`config.mk`:
```
export PLATFORM = ihp-sg13g2
export DESIGN_NAME = uart_field_receiver
export DESIGN_NICKNAME = d
export VERILOG_FILES = /design/src/rtl/uart_field_receiver.sv
export SDC_FILE = /design/constraint.sdc
export NUM_CORES = 1
export LEC_CHECK = 0
export BUFFER_PORTS_ARGS = -buffer_cell sg13g2_buf_2
export CORE_MARGIN = 30
export CORE_UTILIZATION = 57
export DETAILED_ROUTE_END_ITERATION = 10
export PLACE_DENSITY = 0.86
export SKIP_CTS_REPAIR_TIMING = 1
export SLEW_MARGIN = 5
export SYNTH_ARGS = -nofsm -noshare
export SYNTH_HDL_FRONTEND = slang
export SYNTH_SLANG_ARGS = --single-unit
export TNS_END_PERCENT = 1
```
`constraint.sdc`:
```
create_clock -name clk -period 1.5 [get_ports clk]
set_clock_uncertainty 0.05 [all_clocks]
set_input_delay 0 -clock clk [delete_from_list [all_inputs] [get_ports clk]]
set_output_delay 0 -clock clk [all_outputs]
set_load 0.02 [all_outputs]
```
`src/rtl/uart_field_receiver.sv`:
```
// Oversampling UART receiver that packs characters into delimited fields.
// Build option UART_PARITY_EN adds an even-parity bit after the data bits.
module uart_field_receiver #(
  parameter int CLK_FREQ    = 50000000,
  parameter int BAUD        = 115200,
  parameter int OVERSAMPLE  = 16,
  parameter int DATA_BITS   = 8,
  parameter int NUM_FIELDS  = 2,
  parameter int FIELD_BYTES = 4,
  parameter logic [7:0] DELIM = 8'd44,
  parameter logic [7:0] TERM  = 8'd64,
  localparam int FIW = (NUM_FIELDS > 1) ? $clog2(NUM_FIELDS) : 1,
  localparam int FW  = NUM_FIELDS * FIELD_BYTES * 8
) (
  input  logic                 clk,
  input  logic                 reset_n,
  input  logic                 rxd,
  input  logic                 clear,
  output logic [DATA_BITS-1:0] byte_data,
  output logic                 byte_valid,
  output logic [FW-1:0]        fields,
  output logic [FIW-1:0]       field_idx,
  output logic                 frame_done,
  output logic                 locked,
  output logic                 frame_err,
  output logic                 parity_err
);

  localparam int DIV_RAW = CLK_FREQ / (BAUD * OVERSAMPLE);
  localparam int DIV     = (DIV_RAW < 1) ? 1 : DIV_RAW;
  localparam int CW      = (DIV > 1) ? $clog2(DIV) : 1;
  localparam int SW      = $clog2(OVERSAMPLE);
  localparam int FB8     = FIELD_BYTES * 8;

  localparam logic [CW-1:0]  DLAST = CW'(DIV - 1);
  localparam logic [SW-1:0]  HALF  = SW'(OVERSAMPLE / 2 - 1);
  localparam logic [SW-1:0]  LAST  = SW'(OVERSAMPLE - 1);
  localparam logic [2:0]     BLAST = 3'(DATA_BITS - 1);
  localparam logic [FIW-1:0] ILAST = FIW'(NUM_FIELDS - 1);

`ifdef UART_PARITY_EN
  typedef enum logic [2:0] {
    S_IDLE, S_START, S_DATA, S_PARITY, S_STOP
  } state_t;
`else
  typedef enum logic [2:0] {
    S_IDLE, S_START, S_DATA, S_STOP
  } state_t;
`endif

  state_t                state;
  logic                  rxd_m;
  logic                  rxd_s;
  logic [CW-1:0]         dcnt;
  logic                  tick;
  logic [SW-1:0]         scnt;
  logic [2:0]            bcnt;
  logic [DATA_BITS-1:0]  shreg;
  logic                  stop_smp;
  logic                  par_bad;
  logic                  accept;
  logic [7:0]            b8;
  logic [FB8-1:0]        cur;
  logic [FB8-1:0]        nxt;

  always_ff @(posedge clk or negedge reset_n) begin
    if (!reset_n) begin
      rxd_m <= 1'b1;
      rxd_s <= 1'b1;
    end else begin
      rxd_m <= rxd;
      rxd_s <= rxd_m;
    end
  end

  always_ff @(posedge clk or negedge reset_n) begin
    if (!reset_n) dcnt <= '0;
    else          dcnt <= tick ? '0 : dcnt + 1'b1;
  end

  assign tick = (dcnt == DLAST);

`ifdef UART_PARITY_EN
  logic pbit;
  logic perr_q;
  assign par_bad    = ^{shreg, pbit};
  assign parity_err = perr_q;
`else
  assign par_bad    = 1'b0;
  assign parity_err = 1'b0;
`endif

  always_comb begin
    stop_smp = tick && (state == S_STOP) && (scnt == LAST);
    accept   = stop_smp && rxd_s && !par_bad;
    b8       = '0;
    b8[DATA_BITS-1:0] = shreg;
    cur      = fields[int'(field_idx)*FB8 +: FB8];
    nxt      = FB8'({cur, b8});
  end

  always_ff @(posedge clk or negedge reset_n) begin
    if (!reset_n) begin
      state      <= S_IDLE;
      scnt       <= '0;
      bcnt       <= '0;
      shreg      <= '0;
      byte_data  <= '0;
      byte_valid <= 1'b0;
      frame_err  <= 1'b0;
`ifdef UART_PARITY_EN
      pbit       <= 1'b0;
      perr_q     <= 1'b0;
`endif
    end else begin
      byte_valid <= accept;
      frame_err  <= stop_smp && !rxd_s;
`ifdef UART_PARITY_EN
      perr_q     <= stop_smp && rxd_s && par_bad;
`endif
      if (accept) byte_data <= shreg;
      if (tick) begin
        case (state)
          S_IDLE: begin
            if (!rxd_s) begin
              scnt  <= '0;
              state <= S_START;
            end
          end
          S_START: begin
            scnt <= scnt + 1'b1;
            if (scnt == HALF) begin
              scnt  <= '0;
              bcnt  <= '0;
              state <= rxd_s ? S_IDLE : S_DATA;
            end
          end
          S_DATA: begin
            scnt <= scnt + 1'b1;
            if (scnt == LAST) begin
              shreg <= {rxd_s, shreg[DATA_BITS-1:1]};
              bcnt  <= bcnt + 1'b1;
              if (bcnt == BLAST) begin
`ifdef UART_PARITY_EN
                state <= S_PARITY;
`else
                state <= S_STOP;
`endif
              end
            end
          end
`ifdef UART_PARITY_EN
          S_PARITY: begin
            scnt <= scnt + 1'b1;
            if (scnt == LAST) begin
              pbit  <= rxd_s;
              state <= S_STOP;
            end
          end
`endif
          S_STOP: begin
            scnt <= scnt + 1'b1;
            // back to idle at mid-stop so the next start edge is caught early
            if (scnt == LAST) state <= S_IDLE;
          end
          default: state <= S_IDLE;
        endcase
      end
    end
  end

  always_ff @(posedge clk or negedge reset_n) begin
    if (!reset_n) begin
      fields     <= '0;
      field_idx  <= '0;
      locked     <= 1'b0;
      frame_done <= 1'b0;
    end else begin
      frame_done <= 1'b0;
      if (clear) begin
        fields    <= '0;
        field_idx <= '0;
        locked    <= 1'b0;
      end else if (accept && !locked) begin
        unique case (1'b1)
          (b8 == TERM): begin
            locked     <= 1'b1;
            frame_done <= 1'b1;
          end
          (b8 == DELIM): begin
            if (field_idx != ILAST) field_idx <= field_idx + 1'b1;
          end
          default: fields[int'(field_idx)*FB8 +: FB8] <= nxt;
        endcase
      end
    end
  end

endmodule

```
==> metrics.txt, run 1 <==
# TYPE chip_impl_metric gauge
chip_impl_metric{name="tritoncts.num_buffers",unit=""} 17
chip_impl_metric{name="place.port_buffers",unit=""} 80
chip_impl_metric{name="final_layout_size_suffix_gt1_share",unit="%"} 17.5
chip_impl_metric{name="synth.top_cell.area_share",unit="%"} 56.2
chip_impl_metric{name="io_pins",unit=""} 82
chip_impl_metric{name="clkSinkCount",unit=""} 101
chip_impl_metric{name="ff2ff_setup_slack",unit="ns"} 0.04
chip_impl_info{name="worst_r2r_startpoint",value="rxd_s"} 1
chip_impl_info{name="status",value="finished, violations left"} 1
chip_impl_metric{name="grt_first_pass_wirelength",unit="um"} 26800
chip_impl_metric{name="well_tap_count",unit=""} 0
chip_impl_metric{name="post_drt_wl_per_cell",unit="um"} 26.1
chip_impl_metric{name="clk-insertion-delay-late",unit="ns"} 0.34
chip_impl_metric{name="power_density",unit="mW/mm^2"} 515
chip_impl_info{name="synth_top_area_cell",value="sg13g2_dfrbpq_1"} 1
chip_impl_metric{name="synthMuxAreaShare",unit="%"} 1.86
chip_impl_metric{name="p_int",unit="mW"} 4.48
chip_impl_metric{name="synth-compound-area-share",unit="%"} 16.8
chip_impl_metric{name="die-height",unit="um"} 184
chip_impl_metric{name="max_cap_violations",unit=""} 0
chip_impl_metric{name="post_synth_instance_area",unit="sq mm"} 0.00880
chip_impl_metric{name="routabilityCongestion",unit=""} 0.518
chip_impl_metric{name="clock_power_share",unit="%"} 28.6
chip_impl_metric{name="leakage",unit="nW"} 364
chip_impl_metric{name="hold-worst-slack",unit="ns"} 0.0794
chip_impl_metric{name="postSynthRegisterBits",unit=""} 101
chip_impl_metric{name="vias_per_cell",unit=""} 6.15
chip_impl_metric{name="dr.pass1.iters",unit=""} 4
chip_impl_metric{name="slew_headroom",unit="%"} 86.7
chip_impl_info{name="worst_path_max_delay_cell",value="sg13g2_dfrbpq_1"} 1
chip_impl_info{name="violations",value="max-fanout violations"} 1
chip_impl_metric{name="syn_nets",unit=""} 531
chip_impl_info{name="worstReg2RegEnd",value="fields[59]"} 1
chip_impl_metric{name="initial_antenna_violation_count",unit=""} 0
chip_impl_metric{name="initial_utilization",unit="%"} 58.7
chip_impl_metric{name="place_inst",unit=""} 640
chip_impl_metric{name="reg2reg_depth",unit=""} 8
chip_impl_metric{name="seqPwrFrac",unit="%"} 69.7
chip_impl_metric{name="synth-xor-area-share",unit="%"} 0.330
chip_impl_metric{name="global_route.overflow_total",unit=""} 0
chip_impl_metric{name="global_route.usage.total",unit="%"} 6.89
chip_impl_metric{name="num-nets-final",unit=""} 668
chip_impl_metric{name="post-route-util",unit="%"} 67.5
chip_impl_metric{name="syn-mean-instance-area",unit="sq um"} 16.7
chip_impl_metric{name="ant_nets",unit=""} 0
chip_impl_metric{name="cts.reportedPaths.clkPinSlew",unit="ns"} 0.04
chip_impl_metric{name="power_switching",unit="uW"} 728
chip_impl_info{name="clock_tree_from_tritoncts",value="done"} 1
chip_impl_metric{name="detailroute.via_count",unit=""} 4140
chip_impl_info{name="synth.top_cells.by_area",value="sg13g2_dfrbpq_1 (56%), sg13g2_o21ai_1 (14%), sg13g2_nor2_1 (4.5%)"} 1
chip_impl_metric{name="clk_path_buf_depth",unit=""} 2
chip_impl_metric{name="final-hold-violation-count",unit=""} 0
chip_impl_metric{name="detail_route.drc_violations",unit=""} 0
chip_impl_metric{name="switching_share",unit="%"} 14.0
chip_impl_info{name="worst_setup_path_startpoint",value="rxd_s"} 1
chip_impl_metric{name="layout_min_cycle_time",unit="ns"} 1.46
chip_impl_metric{name="finalPower",unit="mW"} 5.20
chip_impl_metric{name="critPathArrivalTime",unit="ns"} 1.62
chip_impl_metric{name="hold_path_depth",unit=""} 3
chip_impl_metric{name="setup-violations-final",unit=""} 0
chip_impl_metric{name="report.final.slew_viol_count",unit=""} 0
chip_impl_info{name="cp-end-kind",value="flop"} 1
chip_impl_metric{name="required",unit="ns"} 1.67
chip_impl_metric{name="post_synth_num_cell_types",unit=""} 30
chip_impl_info{name="clk_root_buffer_cell",value="sg13g2_buf_4"} 1
chip_impl_metric{name="grt_start_max_net_pins",unit=""} 17
chip_impl_metric{name="synth-warning-count",unit=""} 1
chip_impl_metric{name="core_area",unit="sq mm"} 0.0150
chip_impl_metric{name="first_global_vias",unit=""} 3997
chip_impl_metric{name="critical_path.max_fanout",unit=""} 8
chip_impl_info{name="synth_comb_area_leader",value="compound AO/OA/AOI/OAI gates"} 1
chip_impl_metric{name="synth_sequential_area_ratio",unit="%"} 56.2
chip_impl_metric{name="post-dp-hpwl",unit="um"} 13200
chip_impl_metric{name="combPwrFrac",unit="%"} 1.7
chip_impl_metric{name="critPathMaxStageDelay",unit="ns"} 0.22
chip_impl_metric{name="tightest_slew",unit="ns"} 0.333
chip_impl_info{name="startpoint_type",value="flop"} 1
chip_impl_info{name="gr-max-usage-layer",value="Metal2"} 1
chip_impl_metric{name="post-route-period-util",unit="%"} 97.2
chip_impl_metric{name="stdcell_count",unit=""} 673
chip_impl_metric{name="ir_drop",unit="V"} 0.00555
chip_impl_metric{name="metal4_usage",unit="%"} 0.0653
chip_impl_metric{name="drt_iter0_drc",unit=""} 239
chip_impl_metric{name="grt_util_metal2",unit="%"} 18.4
chip_impl_metric{name="floorplan.die_area",unit="sq mm"} 0.0339
chip_impl_metric{name="antenna_cells",unit=""} 0
chip_impl_metric{name="floorplan.rows",unit=""} 32
chip_impl_metric{name="die_width",unit="um"} 184
chip_impl_metric{name="routing_usage_on_metal3",unit="%"} 10.0
chip_impl_metric{name="post_synth_and_or_nand_nor_area_fraction",unit="%"} 14.5
chip_impl_info{name="crit_type",value="reg -> reg"} 1
chip_impl_metric{name="totalWireLength",unit="um"} 17600
chip_impl_metric{name="fanout_violations",unit=""} 1
chip_impl_metric{name="synthCells",unit=""} 527
chip_impl_metric{name="area_growth",unit="%"} 14.8
chip_impl_metric{name="ctsHtreeMaxLevel",unit=""} 4
chip_impl_info{name="crit_path_cell_trace",value="nand2b_1, nor2_2, nand3_1, buf_4, buf_1, buf_1, o21ai_1, o21ai_1"} 1
chip_impl_metric{name="maximum_clock_rate",unit="GHz"} 0.686
chip_impl_info{name="rsz_0062_raised_after_global_routing",value="yes"} 1
chip_impl_info{name="end_of_the_worst_hold_path",value="rxd_m"} 1
chip_impl_info{name="hold_wc_startpoint",value="rxd"} 1
chip_impl_info{name="hp-class",value="in -> reg"} 1
sequential cells by signal (all words and copies together) (netlist names), 2 cells and up:
register	count
scnt	4
fields	64
byte_data	8
b8	8
state	2
bcnt	3
dcnt	5
cell usage after synthesis (all sizes together):
cell and number:
a21o 2, a21oi 12, a221oi 2, a22oi 5, and2 4, and3 1, buf 43, dfrbpq 101
inv 62, mux2 9, nand2 26, nand2b 9, nand3 10, nand3b 2, nand4 3, nor2 54
nor2b 21, nor3 10, nor4 4, o21ai 139, or3 2, or4 3, tielo 1, xnor2 2
power groups by stage:
stage	Combinational, mW	Clock (mW)	Sequential (mW)
after detailed placement	0.0819	0	3.67
final	0.0879	1.49	3.63
after global placement	0.0786	0	3.67
after floorplan	0.0242	0	3.67
after global routing	0.0965	1.60	3.62
after CTS	0.0822	1.51	3.63
logic make-up after synthesis:
kind of cell	after synthesis
AOI/OAI and AO/OA	160
and+or+nand+nor	149
buffers and inverters	105
DFF	101
muxes	9
xor gates and xnor gates	2
other	1
worst max-delay path by stage:
stage	slack (ns)	endpoint	cells after the start
6_report	0.04	fields[59]	8
5_1_grt	-0.04	fields[59]	8
4_1_cts	-0.02	fields[59]	7
3_5_place_dp	-0.005	fields[59]	7
3_3_place_gp	0.09	fields[11]	7
2_1_floorplan	0.12	fields[38]	10
critical path: cells and delay by family (launching register included):
family	cells	cell delay [ns]
simple gates	3	0.45
buf+inv	3	0.39
compound gates	2	0.23
flops	1	0.22
through the flow:
stage	setup WS (ns)	instance area [sq um]	setup TNS [ns]
finish	0.0425	10100	0
global route	-0.0387	10100	-0.291
CTS	-0.0172	10000	-0.0172
detailed placement	-0.00510	9560	-0.00510
floorplan	0.121	8800	0
global placement	0.0902	9560	0
per-layer routing:
metal | vias to the layer above | part of all wire, % | routed length (um)
Metal4 | 0 | 4.0 | 694
Metal5 | - | 0 | 0
Metal2 | 1909 | 53 | 9360
Metal1 | 2107 | - | -
Metal3 | 124 | 43 | 7500
cell usage in the layout (no fill, tap or decap), types with 9 or more instances in the layout:
cell type / synthesis / routed
sg13g2_mux2_1: 9 / 9
sg13g2_dfrbpq_1: 101 / 100
sg13g2_buf_2: 3 / 90
sg13g2_nand3_1: 10 / 10
sg13g2_nor2b_1: 21 / 21
sg13g2_nand2_1: 26 / 24
sg13g2_nor2_1: 54 / 53
sg13g2_inv_1: 62 / 73
sg13g2_buf_1: 25 / 63
sg13g2_o21ai_1: 139 / 139
sg13g2_nand2b_1: 9 / 9
sg13g2_nor3_1: 9 / 9
sg13g2_buf_8: 5 / 17
sg13g2_a21oi_1: 12 / 12
cell type report:
cell class,count,area (sq um)
sequential,101,4950
multi-input combinational,320,2950
inverter,62,337
fill,728,4880
timing repair buffer,161,1400
clock inverter,11,59.9
tie,1,7.26
clock buffer,17,392
No activity file was read; power rests on OpenSTA's default activity.
==> run 2: changes to the inputs <==
Settings changed: GPL_TIMING_DRIVEN set to 1.
Clock period 1.5 ns to 1.62 ns, I/O delays scaled along.
==> metrics.txt, run 2 (same netlist as run 1, synthesis figures left out) <==
# TYPE chip_impl_metric gauge
chip_impl_metric{name="finalPower",unit="mW"} 4.81
chip_impl_metric{name="post-route-period-util",unit="%"} 94.2
chip_impl_metric{name="max_cap_violations",unit=""} 0
chip_impl_info{name="rsz_0062_raised_after_global_routing",value="no"} 1
chip_impl_metric{name="well_tap_count",unit=""} 0
chip_impl_info{name="clock_tree_from_tritoncts",value="done"} 1
chip_impl_info{name="hp-class",value="in -> reg"} 1
chip_impl_info{name="crit_path_cell_trace",value="nand2b_2, or4_1, nor3_2, nand3b_1, buf_4, buf_1, o21ai_1"} 1
chip_impl_info{name="status",value="finished, violations left"} 1
chip_impl_metric{name="final_sum_of_negative_setup_slack",unit="ns"} 0
chip_impl_metric{name="combPwrFrac",unit="%"} 1.6
chip_impl_metric{name="global_route.overflow_total",unit=""} 0
chip_impl_metric{name="clkSinkCount",unit=""} 101
chip_impl_metric{name="switching_share",unit="%"} 13.9
chip_impl_info{name="highest_layer",value="Metal5"} 1
chip_impl_metric{name="fanout_violations",unit=""} 1
chip_impl_metric{name="totalWireLength",unit="um"} 17600
chip_impl_metric{name="detailroute.via_count",unit=""} 4141
chip_impl_info{name="final_common_cell",value="sg13g2_o21ai_1"} 1
chip_impl_metric{name="power_switching",unit="uW"} 668
chip_impl_metric{name="ir_drop",unit="V"} 0.00954
chip_impl_metric{name="required",unit="ns"} 1.77
chip_impl_metric{name="vias_per_cell",unit=""} 6.20
chip_impl_metric{name="floorplan.rows",unit=""} 32
chip_impl_info{name="critical-path-top-delay-family",value="simple AND/OR/NAND/NOR gates"} 1
chip_impl_metric{name="tritoncts.num_buffers",unit=""} 17
chip_impl_metric{name="tightest_slew",unit="ns"} 0.335
chip_impl_metric{name="metal2Wirelength",unit="um"} 9340
chip_impl_metric{name="place.port_buffers",unit=""} 80
chip_impl_metric{name="antenna_cells",unit=""} 0
chip_impl_metric{name="final-hold-violation-count",unit=""} 0
chip_impl_metric{name="post-dp-hpwl",unit="um"} 13400
chip_impl_metric{name="global_route.usage.total",unit="%"} 6.93
chip_impl_metric{name="power_density",unit="mW/mm^2"} 479
chip_impl_metric{name="post-route-util",unit="%"} 67.1
chip_impl_metric{name="layout_min_cycle_time",unit="ns"} 1.53
chip_impl_metric{name="ctsHtreeMaxLevel",unit=""} 4
chip_impl_metric{name="largest_register_ffs",unit=""} 64
chip_impl_metric{name="maximum_clock_rate",unit="GHz"} 0.655
chip_impl_metric{name="grt_start_max_net_pins",unit=""} 17
chip_impl_metric{name="drt_iter0_drc",unit=""} 182
chip_impl_metric{name="detailroute.wirelength.metal4",unit="um"} 934
chip_impl_metric{name="cts.reportedPaths.clkPinSlew",unit="ns"} 0.04
chip_impl_metric{name="first_global_vias",unit=""} 4054
chip_impl_info{name="cp-end-kind",value="flop"} 1
chip_impl_metric{name="ant_nets",unit=""} 0
chip_impl_info{name="violations",value="max-fanout violations"} 1
chip_impl_metric{name="routabilityCongestion",unit=""} 0.515
chip_impl_metric{name="post_drt_wl_per_cell",unit="um"} 26.4
chip_impl_metric{name="cp_num_buf_inv",unit=""} 2
chip_impl_info{name="layout_common_cells",value="sg13g2_o21ai_1 (139), sg13g2_dfrbpq_1 (101), sg13g2_buf_2 (89), sg13g2_inv_1 (73), sg13g2_buf_1 (60)"} 1
chip_impl_metric{name="critPathArrivalTime",unit="ns"} 1.67
chip_impl_metric{name="clock_power_share",unit="%"} 28.6
chip_impl_info{name="crit_type",value="reg -> reg"} 1
chip_impl_metric{name="num-nets-final",unit=""} 663
chip_impl_metric{name="critical_path.max_fanout",unit=""} 8
chip_impl_metric{name="die-height",unit="um"} 184
chip_impl_metric{name="wl_metal3",unit="um"} 7360
chip_impl_metric{name="io_pins",unit=""} 82
chip_impl_metric{name="initial_utilization",unit="%"} 58.7
chip_impl_metric{name="area_growth",unit="%"} 14.2
chip_impl_info{name="max_flop_register",value="fields"} 1
chip_impl_metric{name="final_layout_size_suffix_gt1_share",unit="%"} 17.1
chip_impl_info{name="clk_root_buffer_cell",value="sg13g2_buf_4"} 1
chip_impl_metric{name="initial_antenna_violation_count",unit=""} 0
chip_impl_metric{name="leakage",unit="nW"} 373
chip_impl_metric{name="clk_path_buf_depth",unit=""} 2
chip_impl_metric{name="clk-insertion-delay-late",unit="ns"} 0.34
chip_impl_info{name="worst_path_max_delay_cell",value="sg13g2_or4_1"} 1
chip_impl_metric{name="seqPwrFrac",unit="%"} 69.8
chip_impl_metric{name="die_width",unit="um"} 184
chip_impl_info{name="startpoint_type",value="flop"} 1
chip_impl_metric{name="detail_route.drc_violations",unit=""} 0
chip_impl_metric{name="slew_headroom",unit="%"} 86.6
chip_impl_metric{name="floorplan.die_area",unit="sq mm"} 0.0339
chip_impl_metric{name="report.final.slew_viol_count",unit=""} 0
chip_impl_metric{name="core_area",unit="sq mm"} 0.0150
chip_impl_metric{name="setup-violations-final",unit=""} 0
chip_impl_metric{name="p_int",unit="mW"} 4.14
chip_impl_metric{name="dr.pass1.iters",unit=""} 4
chip_impl_metric{name="grt_first_pass_wirelength",unit="um"} 27000
chip_impl_metric{name="critPathMaxStageDelay",unit="ns"} 0.27
run 2: routing by layer:
layer / global-route usage, % / vias to the layer above
Metal5: 0 / -
Metal4: 0.104 / 2
Metal3: 10.1 / 148
Metal2: 18.5 / 1896
Metal1: - / 2095
run 2: through the flow:
stage,worst slack [ns],std cells,hold slack (ns),instance area [sq um]
4_1_cts,0.0380,664,-0.300,9970
6_report,0.0934,668,0.0724,10000
2_1_floorplan,0.241,527,0.000838,8800
5_1_grt,0.00213,668,0.0534,10000
3_3_place_gp,0.173,636,0.0583,9520
3_5_place_dp,0.0737,636,0.0585,9520
run 2: final cells by class:
cell class,count,area [sq um]
Tie cell,1,7.26
Sequential cell,101,4950
Timing Repair Buffer,156,1350
Inverter,62,337
Fill cell,691,4930
Clock inverter,11,59.9
Multi-Input combinational cell,320,2950
Clock buffer,17,392
run 2: path summary, 6_finish.rpt:
path | start | cells after the start | slack (ns) | to
setup / recovery | dcnt[0] | 7 | 0.09 | fields[60]
hold / removal | rxd | 3 | 0.07 | rxd_m
setup reg to reg | dcnt[0] | 7 | 0.09 | fields[60]
hold reg to reg | rxd_m | 0 | 0.15 | rxd_s
max in group asynchronous | reset_n | 4 | 0.76 | fields[50]
min in group asynchronous | reset_n | 2 | 0.22 | fields[1]
run 2: power by group through the flow:
stage	Combinational [mW]	Sequential (mW)	Clock (mW)
2_1_floorplan	0.0224	3.40	0
3_3_place_gp	0.0708	3.40	0
3_5_place_dp	0.0742	3.40	0
4_1_cts	0.0748	3.36	1.39
5_1_grt	0.0869	3.36	1.48
6_report	0.0792	3.36	1.37
run 2: worst reg2reg max path: cells and delay by family, from the launching register on:
family | cells | stage delay [ns]
buffers and inverters | 2 | 0.26
AND/OR/NAND/NOR | 4 | 0.70
flip-flops | 1 | 0.23
AO/OA/AOI/OAI | 1 | 0.14
==> run 3: changes to the inputs <==
Settings changed: PLACE_DENSITY 0.86 to 0.87, SLEW_MARGIN 5 to unset.
==> metrics.txt, run 3 (same netlist as run 1, synthesis figures left out) <==
# TYPE chip_impl_metric gauge
chip_impl_metric{name="maximum_clock_rate",unit="GHz"} 0.658
chip_impl_info{name="max_flop_register",value="fields"} 1
chip_impl_metric{name="clk-insertion-delay-late",unit="ns"} 0.34
chip_impl_metric{name="post-route-cell-area",unit="sq mm"} 0.00998
chip_impl_metric{name="die_width",unit="um"} 184
chip_impl_info{name="worst_path_max_delay_cell",value="sg13g2_dfrbpq_1"} 1
chip_impl_metric{name="setup-violations-final",unit=""} 0
chip_impl_metric{name="ir_drop",unit="V"} 0.0117
chip_impl_metric{name="routabilityCongestion",unit=""} 0.513
chip_impl_metric{name="leakage",unit="nW"} 375
chip_impl_metric{name="slew_headroom",unit="%"} 85.9
chip_impl_metric{name="report.final.slew_viol_count",unit=""} 0
chip_impl_metric{name="wl_metal3",unit="um"} 7400
chip_impl_metric{name="detailroute.via_count",unit=""} 4109
chip_impl_metric{name="floorplan.die_area",unit="sq mm"} 0.0339
chip_impl_metric{name="reg2reg_depth",unit=""} 7
chip_impl_metric{name="cp_num_buf_inv",unit=""} 2
chip_impl_metric{name="hold_path_depth",unit=""} 3
chip_impl_metric{name="max_cap_violations",unit=""} 0
chip_impl_metric{name="initial_utilization",unit="%"} 58.7
chip_impl_metric{name="tightest_slew",unit="ns"} 0.354
chip_impl_metric{name="critPathMaxStageDelay",unit="ns"} 0.23
chip_impl_info{name="crit_path_cell_trace",value="nand2b_2, nor4_2, nand3_1, buf_1, buf_1, o21ai_1, o21ai_1"} 1
chip_impl_info{name="hp-class",value="in -> reg"} 1
chip_impl_metric{name="core_area",unit="sq mm"} 0.0150
chip_impl_metric{name="fanout_violations",unit=""} 1
chip_impl_metric{name="post_drt_wl_per_cell",unit="um"} 25.8
chip_impl_info{name="critical-path-top-delay-family",value="simple AND/OR/NAND/NOR gates"} 1
chip_impl_metric{name="tritoncts.num_buffers",unit=""} 17
chip_impl_metric{name="post-dp-hpwl",unit="um"} 13300
chip_impl_metric{name="drt_iter0_drc",unit=""} 316
chip_impl_info{name="rsz_0062_raised_after_global_routing",value="yes"} 1
chip_impl_metric{name="detailroute.wirelength.metal4",unit="um"} 488
chip_impl_metric{name="first_global_vias",unit=""} 4046
chip_impl_metric{name="die-height",unit="um"} 184
chip_impl_metric{name="final-hold-violation-count",unit=""} 0
chip_impl_metric{name="critPathArrivalTime",unit="ns"} 1.69
chip_impl_metric{name="ff_latch_area",unit="sq mm"} 0.00495
chip_impl_metric{name="stages_on_worst_setup_path",unit=""} 7
chip_impl_metric{name="final_layout_size_suffix_gt1_share",unit="%"} 16.4
chip_impl_metric{name="clkSinkCount",unit=""} 101
chip_impl_metric{name="placedInstanceArea",unit="sq mm"} 0.00947
chip_impl_metric{name="num-nets-final",unit=""} 658
chip_impl_metric{name="largest_register_ffs",unit=""} 64
chip_impl_info{name="final_common_cell",value="sg13g2_o21ai_1"} 1
chip_impl_metric{name="nFillCells",unit=""} 714
chip_impl_metric{name="required",unit="ns"} 1.78
chip_impl_info{name="layout_common_cells",value="sg13g2_o21ai_1 (139), sg13g2_dfrbpq_1 (101), sg13g2_buf_2 (87), sg13g2_inv_1 (73), sg13g2_buf_1 (60)"} 1
chip_impl_metric{name="critical_path.max_fanout",unit=""} 8
chip_impl_metric{name="io_pins",unit=""} 82
chip_impl_metric{name="initial_antenna_violation_count",unit=""} 0
chip_impl_metric{name="cts.reportedPaths.clkPinSlew",unit="ns"} 0.04
chip_impl_metric{name="global_route.overflow_total",unit=""} 0
chip_impl_metric{name="floorplan.rows",unit=""} 32
chip_impl_metric{name="grt_first_pass_wirelength",unit="um"} 26900
chip_impl_metric{name="post-route-period-util",unit="%"} 93.8
chip_impl_metric{name="clk_path_buf_depth",unit=""} 2
chip_impl_metric{name="metal2Wirelength",unit="um"} 9250
chip_impl_metric{name="layout_min_cycle_time",unit="ns"} 1.52
chip_impl_metric{name="dr.pass1.iters",unit=""} 4
chip_impl_info{name="crit_type",value="reg -> reg"} 1
chip_impl_info{name="violations",value="max-fanout violations"} 1
chip_impl_metric{name="power_density",unit="mW/mm^2"} 481
chip_impl_metric{name="area_growth",unit="%"} 13.5
chip_impl_metric{name="detail_route.drc_violations",unit=""} 0
chip_impl_info{name="status",value="finished, violations left"} 1
chip_impl_metric{name="antenna_cells",unit=""} 0
chip_impl_metric{name="place.port_buffers",unit=""} 80
chip_impl_metric{name="vias_per_cell",unit=""} 6.20
chip_impl_metric{name="post_placement_worst_setup_slack",unit="ns"} 0.0514
chip_impl_metric{name="global_route.usage.total",unit="%"} 6.87
chip_impl_info{name="clock_tree_from_tritoncts",value="done"} 1
chip_impl_metric{name="ant_nets",unit=""} 0
chip_impl_metric{name="post_layout_worst_setup_margin",unit="ns"} 0.100
chip_impl_metric{name="well_tap_count",unit=""} 0
chip_impl_metric{name="ctsHtreeMaxLevel",unit=""} 4
chip_impl_info{name="cp-end-kind",value="flop"} 1
chip_impl_info{name="clk_root_buffer_cell",value="sg13g2_buf_4"} 1
chip_impl_metric{name="totalWireLength",unit="um"} 17100
chip_impl_metric{name="grt_start_max_net_pins",unit=""} 17
chip_impl_info{name="startpoint_type",value="flop"} 1
chip_impl_metric{name="multi_input_area",unit="sq mm"} 0.00295
[run 3: cell types whose count changed in the layout (fill, tap and decap cells not counted), sizes merged]
cell / delta
buf: -5
[run 3: worst reg2reg max path, stage delays in order (launching register included)]
cell and delay [ns]:
sg13g2_dfrbpq_1 0.23, sg13g2_nand2b_2 0.18, sg13g2_nor4_2 0.17, sg13g2_nand3_1 0.16
sg13g2_buf_1 0.19, sg13g2_buf_1 0.19, sg13g2_o21ai_1 0.14, sg13g2_o21ai_1 0.07
[run 3: per-layer routing]
| metal | GRT usage (%) | share of wire (%) | vias up |
|---|---|---|---|
| Metal5 | 0 | 0 | - |
| Metal1 | - | - | 2082 |
| Metal3 | 10.2 | 43 | 120 |
| Metal4 | 0 | 2.8 | 0 |
| Metal2 | 18.2 | 54 | 1907 |
[run 3: path summary, 6_finish.rpt]
kind | startpoint | to | slack [ns]
worst min-delay path | rxd | rxd_m | 0.08
min in group asynchronous | reset_n | rxd_m | 0.23
max in group asynchronous | reset_n | fields[41] | 0.73
worst min register to register | rxd_m | rxd_s | 0.15
worst max register to register | dcnt[0] | fields[63] | 0.1
worst max-delay path | dcnt[0] | fields[63] | 0.1
[run 3: through the flow]
step           TNS, ns  hold WS (ns)  utilization [%]  std cells  power, mW
6_report             0        0.0753             66.7        663       4.81
5_1_grt        -0.0461        0.0552             66.7        663       4.92
4_1_cts              0        -0.304             66.2        659       4.83
3_5_place_dp         0        0.0615             63.2        631       3.47
3_3_place_gp         0        0.0598             63.2        631       3.47
2_1_floorplan        0      0.000838                -        527       3.42
[run 3: power by group]
group / internal [mW] / switching [mW] / total (mW)
registers: 3.36 / 0.00294 / 3.36
clock network: 0.766 / 0.604 / 1.37
logic: 0.0200 / 0.0556 / 0.0756
total: 4.14 / 0.663 / 4.81
[run 3: layout make-up]
| class | count | area share (%) |
|---|---|---|
| clock buffer | 17 | 3.93 |
| clock inverter | 11 | 0.600 |
| inverter | 62 | 3.38 |
| multi-input combinational | 320 | 29.6 |
| sequential | 101 | 49.6 |
| tie | 1 | 0.0727 |
| timing repair buffer | 151 | 12.9 |
